File: src/rtl/pipe_hazard_ctrl.sv
// Central stall/flush controller for the 5-stage pipeline, with stale-fetch discard tracking.
// Optional perf counters (stall_cycles_o, flush_count_o) are built only with `define HAZARD_PERF_CNT_EN.
module pipe_hazard_ctrl #(
  parameter logic [31:0] EXC_VECTOR      = 32'hBFC00380,
  parameter int unsigned MAX_OUTSTANDING = 2
) (
  input  logic        clock_i,
  input  logic        reset_i,
  input  logic        if_stall_req_i,
  input  logic        id_stall_req_i,
  input  logic        ex_stall_req_i,
  input  logic        mem_stall_req_i,
  input  logic        exception_i,
  input  logic        eret_i,
  input  logic [31:0] epc_i,
  input  logic        inst_req_fire_i,
  input  logic        inst_rvalid_i,
  output logic [3:0]  stall_o,
  output logic        flush_o,
  output logic        redirect_o,
  output logic [31:0] new_pc_o,
  output logic        inst_discard_o,
  output logic        busy_o,
  output logic [31:0] stall_cycles_o,
  output logic [31:0] flush_count_o
);

  localparam int unsigned      CNT_W   = $clog2(MAX_OUTSTANDING + 1);
  localparam logic [CNT_W-1:0] CNT_MAX = CNT_W'(MAX_OUTSTANDING);
  localparam logic [CNT_W-1:0] CNT_ONE = CNT_W'(1);

  typedef enum logic {
    RUN,
    DISCARD
  } state_t;

  state_t           state, state_nxt;
  logic [CNT_W-1:0] outstanding, outstanding_nxt;
  logic [CNT_W-1:0] discard_cnt, discard_cnt_nxt;
  logic [3:0]       stall_req, stall_raw;

  always_comb begin
    stall_req = '0;
    if (mem_stall_req_i)     stall_req = 4'b1111;
    else if (ex_stall_req_i) stall_req = 4'b0111;
    else if (id_stall_req_i) stall_req = 4'b0011;
    else if (if_stall_req_i) stall_req = 4'b0001;
  end

  // Flush beats every hold so all registers clear; in DISCARD the PC stays parked.
  always_comb begin
    stall_raw = '0;
    if (!exception_i) begin
      stall_raw = stall_req | {3'b000, state == DISCARD};
    end
  end

  always_comb begin
    outstanding_nxt = outstanding;
    unique case ({inst_req_fire_i, inst_rvalid_i})
      2'b10:   if (outstanding != CNT_MAX) outstanding_nxt = outstanding + CNT_ONE;
      2'b01:   if (outstanding != '0)      outstanding_nxt = outstanding - CNT_ONE;
      default: outstanding_nxt = outstanding;
    endcase
  end

  // The discard reload (outstanding - rvalid + fire) is exactly the updated in-flight count.
  always_comb begin
    state_nxt       = state;
    discard_cnt_nxt = discard_cnt;
    unique case (state)
      RUN: begin
        if (exception_i) begin
          discard_cnt_nxt = outstanding_nxt;
          state_nxt       = (outstanding_nxt != '0) ? DISCARD : RUN;
        end
      end
      DISCARD: begin
        if (exception_i) begin
          discard_cnt_nxt = outstanding_nxt;
          state_nxt       = (outstanding_nxt != '0) ? DISCARD : RUN;
        end else if (inst_rvalid_i) begin
          discard_cnt_nxt = discard_cnt - CNT_ONE;
          if (discard_cnt == CNT_ONE) state_nxt = RUN;
        end
      end
      default: begin
        state_nxt       = RUN;
        discard_cnt_nxt = '0;
      end
    endcase
  end

  always_ff @(posedge clock_i or negedge reset_i) begin
    if (!reset_i) begin
      state       <= RUN;
      outstanding <= '0;
      discard_cnt <= '0;
    end else begin
      state       <= state_nxt;
      outstanding <= outstanding_nxt;
      discard_cnt <= discard_cnt_nxt;
    end
  end

  assign stall_o        = reset_i ? stall_raw : '0;
  assign flush_o        = reset_i & exception_i;
  assign redirect_o     = reset_i & exception_i;
  assign new_pc_o       = (reset_i && exception_i) ? (eret_i ? epc_i : EXC_VECTOR) : '0;
  assign inst_discard_o = (state == DISCARD) & inst_rvalid_i;
  assign busy_o         = (state == DISCARD);

`ifdef HAZARD_PERF_CNT_EN
  logic [31:0] stall_cycles_q, flush_count_q;

  always_ff @(posedge clock_i or negedge reset_i) begin
    if (!reset_i) begin
      stall_cycles_q <= '0;
      flush_count_q  <= '0;
    end else begin
      if (stall_raw != '0) stall_cycles_q <= stall_cycles_q + 32'd1;
      if (exception_i)     flush_count_q  <= flush_count_q + 32'd1;
    end
  end

  assign stall_cycles_o = stall_cycles_q;
  assign flush_count_o  = flush_count_q;
`else
  assign stall_cycles_o = '0;
  assign flush_count_o  = '0;
`endif

endmodule

File: config.mk
export PLATFORM = asap7
export DESIGN_NAME = pipe_hazard_ctrl
export DESIGN_NICKNAME = d
export VERILOG_FILES = /design/src/rtl/pipe_hazard_ctrl.sv
export SDC_FILE = /design/constraint.sdc
export NUM_CORES = 1
export LEC_CHECK = 0
export ABC_AREA = 1
export ABC_CLOCK_PERIOD_IN_PS = 280
export BUFFER_PORTS_ARGS = -buffer_cell BUFx4_ASAP7_75t_R
export CELL_PAD_IN_SITES_DETAIL_PLACEMENT = 0
export CELL_PAD_IN_SITES_GLOBAL_PLACEMENT = 2
export CORE_UTILIZATION = 15
export CORNER = TC
export DETAILED_ROUTE_END_ITERATION = 8
export GPL_TIMING_DRIVEN = 0
export PLACE_DENSITY = 0.87
export RECOVER_POWER = 50
export SYNTH_ARGS = -nofsm -noshare
export SYNTH_HDL_FRONTEND = slang
export SYNTH_SLANG_ARGS = --single-unit
File: constraint.sdc
# times in ps, capacitances in fF
create_clock -name clock_i -period 280 [get_ports clock_i]
set_clock_uncertainty 20 [all_clocks]
set_input_delay 28 -clock clock_i [delete_from_list [all_inputs] [get_ports clock_i]]
set_output_delay 28 -clock clock_i [all_outputs]
set_load 0.5 [all_outputs]
==> results of run 1 <==
[area by class of cell]
class	count	area, um2
Multi-Input combinational cell	69	6.85
Buffer	72	5.32
Clock buffer	4	0.292
Sequential cell	5	1.90
Fill cell	487	67.7
Timing Repair Buffer	82	8.31
Tie cell	69	3.02
Tap cell	72	2.10
Inverter	12	0.569
[flip-flops by register name (all words and copies together) (netlist names)]
| register | flops |
|---|---|
| busy_o | 1 |
| discard_cnt | 2 |
| outstanding | 2 |
[final timing paths]
path	end	slack [ps]	depth (start not counted)
setup / recovery	stall_o[0]	47	4
hold / removal	outstanding[0]	4	4
setup reg to reg	busy_o	64	5
hold reg to reg	discard_cnt[1]	63	3
max in group asynchronous	discard_cnt[0]	218	3
min in group asynchronous	discard_cnt[1]	6	3
[per-stage QoR]
| stage | std cells | area (um2) | hold slack (ps) | total power, uW |
|---|---|---|---|---|
| after detailed placement | 379 | 27.9 | 9.53 | 176 |
| after global placement | 379 | 27.9 | 9.34 | 176 |
| after CTS | 385 | 28.4 | 3.62 | 200 |
| final | 385 | 28.4 | 4.03 | 199 |
| after floorplan | 227 | 17.7 | -13.2 | 136 |
| after global routing | 385 | 28.4 | 5.63 | 209 |
[power by group through the flow]
stage	logic, uW	clock network [uW]	registers (uW)
after floorplan	89.4	0	47.0
after global placement	127	0	48.3
after detailed placement	128	0	48.0
after CTS	129	23.4	47.8
after global routing	136	24.2	48.2
final	129	22.9	47.2
[cells in the final DEF, fill, tap and decap left out]
master	instances
NAND3x1	2
INVx1	10
TIELOx1	64
BUFx6f	1
AO21x1	3
AND3x1	22
BUFx4	80
INVx3	1
NOR2x1	10
XOR2x2	1
NAND2x1	5
OAI21x1	5
AND2x2	2
OA21x2	13
BUFx2	77
NAND2x2	1
AOI21x1	4
DFFASRHQNx1	5
INVx2	1
XNOR2x1	1
TIEHIx1	5
[worst register-to-register path, delay by kind of cell, from the launching register on]
| kind | cells | stage delay, ps |
|---|---|---|
| buffers and inverters | 1 | 28 |
| DFF | 1 | 72 |
| AOI/OAI and AO/OA | 2 | 35 |
| and+or+nand+nor | 2 | 42 |
[layer usage]
layer	up-vias	wire length, um	track usage	share of wire
M1	677	-	-	-
M2	677	161	0.0773	0.34
M3	159	152	0.0580	0.32
M4	64	97	0.0286	0.21
M5	0	57	0.0246	0.12
M6	0	0	0	0
M7	-	0	0	0
[logic make-up (layout without fill, tap and decap cells)]
kind of cell    count (synthesis)  count (layout)  share of synthesized area
compound gates                 25              25                      0.179
xor+xnor                        2               2                     0.0227
buf+inv                        84             170                      0.401
flops                           5               5                      0.129
other cells                     2              69                    0.00593
simple gates                   42              42                      0.263
==> run metrics, run 1 <==
status=complete, no violations; Critical Path Sink Type=output port; startpoint types=register; fin crit share=0.832; Top Family by Delay on Critical Path=flip-flops; Setup Fix Bufs, Post-CTS=0; Detailed Route WL=468 um; setup_tns=0 ps; min Tclk post-route=233 ps; vias in the first global route=1545; Crit path largest cell delay=between 60 and 70 ps; Iteration-0 DRC Markers=16; Yosys top cell area share=0.351; die area=142 um2; GRT Total Usage=0.0375; Worst Path Required=232 ps; Seq/Total Area, Yosys=0.129; synth cell count leaders=71 x BUFx2, 22 x AND3x1, 13 x OA21x2, 10 x NOR2x1, 9 x INVx1; Yosys warning count=1; Worst-Margin Slew=48.4 ps; Reg-to-Reg Start=outstanding[0]; final setup violation count=0; Hold Path Class=in -> reg; pin count of the biggest net entering global routing=12; top-count cell post-synth=BUFx2; Synth cell types=20; CTS Buf Count=3; MaxCap Viol Count=0; post-DP HPWL=436 um; worst setup margin=47.2 ps; Yosys top cell by area=BUFx2; WL per Instance=1.22 um; FMAX=4300 MHz; Die X-Extent=11.9 um; synthesized area per cell=0.0921 um2; synthesized cell area=approximately 15 um2; Nets=~360; Slew Viols, Final=0; pwr dens=7000 nW/um2; core area=slightly below 100 um2; clock slew at reported path FFs=12 ps; ys flop type=DFFASRHQNx1; crit path launch=busy_o; vias per inst=just over 4; Int Pwr=121 uW; Remaining DRCs=0; crit-path cells=INVx1, NOR2x1, AOI21x1, BUFx4; worst path bufs/invs=2; CP max-delay cell=DFFASRHQNx1; Clock power frac=0.115; First-pass DRT Iterations=2; Syn Inst Count=160; final core occ=0.295; # IOs=146; Switching Fraction=0.389; crit-path max FO=4; Layout area overhead=92.4%; final hold vios=0; antenna-violating nets left=0; TritonCTS clock tree=built; RSZ-0062 raised after global routing=no; Root Buffer=BUFx2; Via Count=around 1600; worst hold start=inst_rvalid_i; initial core utilization=0.153; worst skew pair latency=36 ps; GP Congestion=roughly 0.52; hold buffers post-CTS=2; clock net sink count=5; Cell Rows=36; Ant. Diodes=0; #FFs+latches synth=5; Async SR Flop Fraction=1.00; Die Ht=11.9 um; Setup Crit Path Kind=reg -> out; cts repair resizes=0; dpl ws=52.7 ps; Max Buffers Root-to-Sink=2; Worst Path Arrival=185 ps; layout cell share with drive strength beyond 1=0.565; switching power=77.2 uW; PortBufs=80; sequential share of power=0.238; Slew Limit Headroom=0.849; H-tree levels=1; first-pass GRT wire length=691 um; peak supply drop=about 1.9 mV; Logic pwr share=0.647; grt total ovfl=0; top cells by area, synth=BUFx2 35%, AND3x1 13%, DFFASRHQNx1 13%; Pleak=0.0286 uW
(Power assumes the default switching activity.)
==> inputs of run 2 (changes only) <==
ABC_CLOCK_PERIOD_IN_PS = 240   (was 280)
clock period = 240 ps   (was 280 ps; I/O delays follow)
==> run metrics, run 2 (synthesized netlist as in run 1, its figures left out) <==
Worst R2R Path Depth=5 (unchanged); Worst Path Required=196 ps (-36 ps); initial core utilization=0.153 (unchanged); worst skew pair latency=36 ps (about the same); Via Count=1580 (+0.19%); Critical Path Sink Type=output port; R2R setup slack=25 ps (-40 ps); TritonCTS clock tree=built; FMAX=4370 MHz; PortBufs=80 (unchanged); cts repair resizes=0 (unchanged); GRT Total Usage=0.0377 (+0.000152); Pleak=0.0286 uW (+0.24%); Worst Path Arrival=185 ps (about the same); vias in the first global route=1549 (+0.26%); peak supply drop=2.23 mV (+17%); WL per Instance=1.22 um (about the same); Final Non-Filler Cells=386 (+0.26%); die area=142 um2 (unchanged); final setup violation count=0 (unchanged); Worst R2R End=busy_o; First-pass DRT Iterations=2 (unchanged); Die Ht=11.9 um (unchanged); Hold Path Class=in -> async; pin count of the biggest net entering global routing=12 (unchanged); commonest non-fill, non-tap cell in the layout=BUFx4; hold buffers post-CTS=3 (+1); first-pass GRT wire length=694 um (+0.43%); Reg-to-Reg Start=outstanding[0]; MaxCap Viol Count=0 (unchanged); startpoint types=register; core area=96.1 um2 (unchanged); Slew Viols, Final=0 (unchanged); final hold vios=0 (unchanged); CTS Buf Count=3 (unchanged); Ant. Diodes=0 (unchanged); placed instance count=379 (unchanged); Slew Limit Headroom=0.849 (about the same); Setup Crit Path Kind=reg -> out; vias per inst=4.09 (about the same); pwr dens=8160 nW/um2 (+17%); Nets=357 (+0.28%); busiest layer in global routing=M2; RSZ-0062 raised after global routing=no; Layout area overhead=92.9%; setup_tns=0 ps (unchanged); Max Buffers Root-to-Sink=2 (unchanged); Root Buffer=BUFx2; grt total ovfl=0 (unchanged); antenna-violating nets left=0 (unchanged); crit-path max FO=4 (unchanged); Iteration-0 DRC Markers=14 (-2); H-tree levels=1 (unchanged); Detailed Route WL=469 um (+0.21%); Cell Rows=36 (unchanged); most frequent cells in the layout=80 x BUFx4, 78 x BUFx2, 64 x TIELOx1, 22 x AND3x1, 13 x OA21x2; Worst-Margin Slew=48.4 ps (-0.0620 ps); GP Congestion=0.518 (unchanged); routing usage on M2=0.0775 (+0.000260); layout cell share with drive strength beyond 1=0.567 (+0.00138); min Tclk post-route=229 ps; status=complete, no violations; post-DP HPWL=436 um (unchanged); clock net sink count=5 (unchanged); M3 usage=0.0589 (+0.000886); # IOs=146 (unchanged); clock slew at reported path FFs=12 ps (about the same); Die X-Extent=11.9 um (unchanged); grt M4 use=0.0286 (unchanged); Setup Fix Bufs, Post-CTS=0 (unchanged); Remaining DRCs=0 (unchanged); fin crit share=0.954
[run 2: cell types whose count changed in the layout (fill, tap and decap cells not counted)]
cell,change
BUFx2,+1
[run 2: worst max path at each step]
stage,start,to,slack [ps],depth (start not counted)
2_1_floorplan,outstanding[0],busy_o,33,5
3_3_place_gp,reset_i,new_pc_o[10],21,5
3_5_place_dp,reset_i,new_pc_o[2],21,5
4_1_cts,reset_i,new_pc_o[2],13,6
5_1_grt,busy_o,stall_o[0],4,4
6_report,busy_o,stall_o[0],11,4
[run 2: cell type report]
type | instances | area [um2]
Fill cell | 486 | 67.6
Timing Repair Buffer | 83 | 8.38
Multi-Input combinational cell | 69 | 6.85
Buffer | 72 | 5.32
Tie cell | 69 | 3.02
Tap cell | 72 | 2.10
Sequential cell | 5 | 1.90
Inverter | 12 | 0.569
Clock buffer | 4 | 0.292
[run 2: critical path, cell delays in order, from the launching register on]
cell and delay [ps]:
DFFASRHQNx1 64, INVx1 29, NOR2x1 18, AOI21x1 12, BUFx4 26
[run 2: per-stage QoR]
step	hold slack (ps)	utilization	instance area [um2]	power (uW)	setup WS (ps)
6_report	1.80	0.296	28.4	232	11.1
2_1_floorplan	-17.2	-	17.7	159	33.1
3_5_place_dp	5.53	0.291	27.9	205	20.7
4_1_cts	1.97	0.296	28.4	234	12.6
5_1_grt	2.07	0.296	28.4	244	3.59
3_3_place_gp	5.34	0.291	27.9	205	20.8
[run 2: report_power, final]
group / leakage (uW) / switching, uW / internal, uW
registers: 0.000871 / 12.6 / 42.4
clock network: 0.000273 / 10.0 / 16.7
logic: 0.0275 / 67.6 / 82.8
[run 2: routing by layer]
metal	wire length [um]	part of all wire	up-vias
M6	0	0	0
M5	56	0.12	0
M3	154	0.33	159
M1	-	-	679
M2	162	0.35	678
M4	96	0.20	64
M7	0	0	-
==> inputs of run 3 (changes only) <==
PLACE_DENSITY = not set   (was 0.87)
PLACE_DENSITY_LB_ADDON = 0.12   (was not set)
==> run metrics, run 3 (synthesized netlist as in run 1, its figures left out) <==
status=complete, no violations; Top Family by Delay on Critical Path=flip-flops; RSZ-0062 raised after global routing=no; switching power=89.2 uW (-1.2%); Remaining DRCs=0 (unchanged); Crit path largest cell delay=63 ps (about the same); cts repair resizes=0 (unchanged); Final Power=231 uW (-0.54%); FMAX=4420 MHz (+1.2%); CP max-delay cell=DFFASRHQNx1; initial core utilization=0.153 (unchanged); Reg-to-Reg Start=outstanding[0]; H-tree levels=1 (unchanged); total stage count of the critical path=4 (unchanged); GRT Total Usage=0.0412 (+0.00351); final setup violation count=0 (unchanged); commonest non-fill, non-tap cell in the layout=BUFx4; most frequent cells in the layout=80 x BUFx4, 77 x BUFx2, 64 x TIELOx1, 22 x AND3x1, 13 x OA21x2; Worst-Margin Slew=49.2 ps (+0.857 ps); worst skew pair latency=35 ps (about the same); crit path launch=busy_o; final hold vios=0 (unchanged); pwr dens=8140 nW/um2 (-0.29%); # IOs=146 (unchanged); sequential share of power=0.239 (+0.002); Critical Path Sink Type=output port; Hold Path Class=in -> reg; Clock power frac=0.113 (-0.002); min Tclk post-route=226 ps (-2.81 ps); Layout area overhead=92.4%; Slew Viols, Final=0 (unchanged); first-pass GRT wire length=733 um (+5.6%); Pleak=0.0286 uW (-0.24%); TritonCTS clock tree=built; vias in the first global route=1568 (+1.2%); Die X-Extent=11.9 um (unchanged); Root Buffer=BUFx2; layout cell share with drive strength beyond 1=0.565 (-0.00138); WL per Instance=1.29 um (+6.2%); R2R setup slack=25 ps (about the same); Switching Fraction=0.386 (-0.00247); MaxCap Viol Count=0 (unchanged); Via Count=1540 (-2.5%); core area=96.1 um2 (unchanged); CTS Buf Count=3 (unchanged); Nets=356 (-0.28%); Ant. Diodes=0 (unchanged); startpoint types=register; First-pass DRT Iterations=3 (+1); GP Congestion=0.513 (-0.81%); Int Pwr=142 uW (-0.14%); vias per inst=4.00 (-2.3%); Hold Crit Depth=4; PortBufs=80 (unchanged); Cell Rows=36 (unchanged); setup_tns=0 ps (unchanged); Slew Limit Headroom=0.846 (-0.00268); antenna-violating nets left=0 (unchanged); pin count of the biggest net entering global routing=12 (unchanged); Max Buffers Root-to-Sink=2 (unchanged); final core occ=0.295 (-0.000759); clock slew at reported path FFs=12 ps (about the same); worst hold start=inst_rvalid_i; Logic pwr share=0.648 (about the same); crit-path cells=INVx1, NOR2x1, AOI21x1, BUFx4; peak supply drop=3.05 mV (+37%); fin crit share=0.942 (-0.0117); Worst Path Arrival=182 ps (-3 ps); Detailed Route WL=497 um (+6.0%); Worst R2R Path Depth=5 (unchanged); die area=142 um2 (unchanged); post-DP HPWL=470 um (+7.8%); Setup Crit Path Kind=reg -> out; grt total ovfl=0 (unchanged); worst path bufs/invs=2 (unchanged); Die Ht=11.9 um (unchanged); clock net sink count=5 (unchanged); Worst Path Required=196 ps (about the same); Iteration-0 DRC Markers=12 (-2); fillers=524 (+7.8%); crit-path max FO=4 (unchanged)
run 3: layer usage:
layer | track usage | vias up | wire length (um)
M1 | - | 678 | -
M2 | 0.0628 | 624 | 136
M3 | 0.0755 | 158 | 197
M4 | 0.0324 | 80 | 80
M5 | 0.0353 | 0 | 83
M6 | 0 | 0 | 0
M7 | 0 | - | 0
run 3: cell type report:
type                       instances  area [um2]  area share
buffer                            72        5.32       0.188
sequential                         5        1.90      0.0668
tap                               72        2.10      0.0740
inverter                          12       0.569      0.0201
tie                               69        3.02       0.106
timing repair buffer              82        8.31       0.293
multi-input combinational         69        6.85       0.242
clock buffer                       4       0.292      0.0103
run 3: worst paths after layout:
path | end
min in group asynchronous | busy_o
setup reg to reg | busy_o
setup / recovery | stall_o[0]
hold / removal | outstanding[0]
hold reg to reg | discard_cnt[1]
max in group asynchronous | outstanding[0]
run 3: worst register-to-register path: stages, from the launching register on:
cell	delay (ps)
DFFASRHQNx1	72
INVx1	27
AND3x1	24
OAI21x1	22
NOR2x1	17
OAI21x1	14
run 3: repair_timing:
action / 4_1_cts / 5_1_grt
hold buffers: 2 / 0
setup buffers: 0 / 0
endpoints found under the hold margin: 5 / 0
run 3: stage by stage:
stage / hold slack [ps] / instances / setup slack (ps) / instance area [um2]
CTS: 0.791 / 385 / 12.9 / 28.4
global placement: 5.36 / 379 / 18.6 / 27.9
floorplan: -17.2 / 227 / 33.1 / 17.7
finish: 1.06 / 385 / 13.9 / 28.4
detailed placement: 5.06 / 379 / 18.9 / 27.9
global route: 0.619 / 385 / 5.02 / 28.4
run 3: power by group through the flow:
stage	clock (uW)	sequential (uW)	combinational [uW]
2_1_floorplan	0	54.8	104
5_1_grt	28.1	56.1	160
4_1_cts	26.6	55.8	150
6_report	26.2	55.1	150
3_3_place_gp	0	56.8	150
3_5_place_dp	0	56.3	149
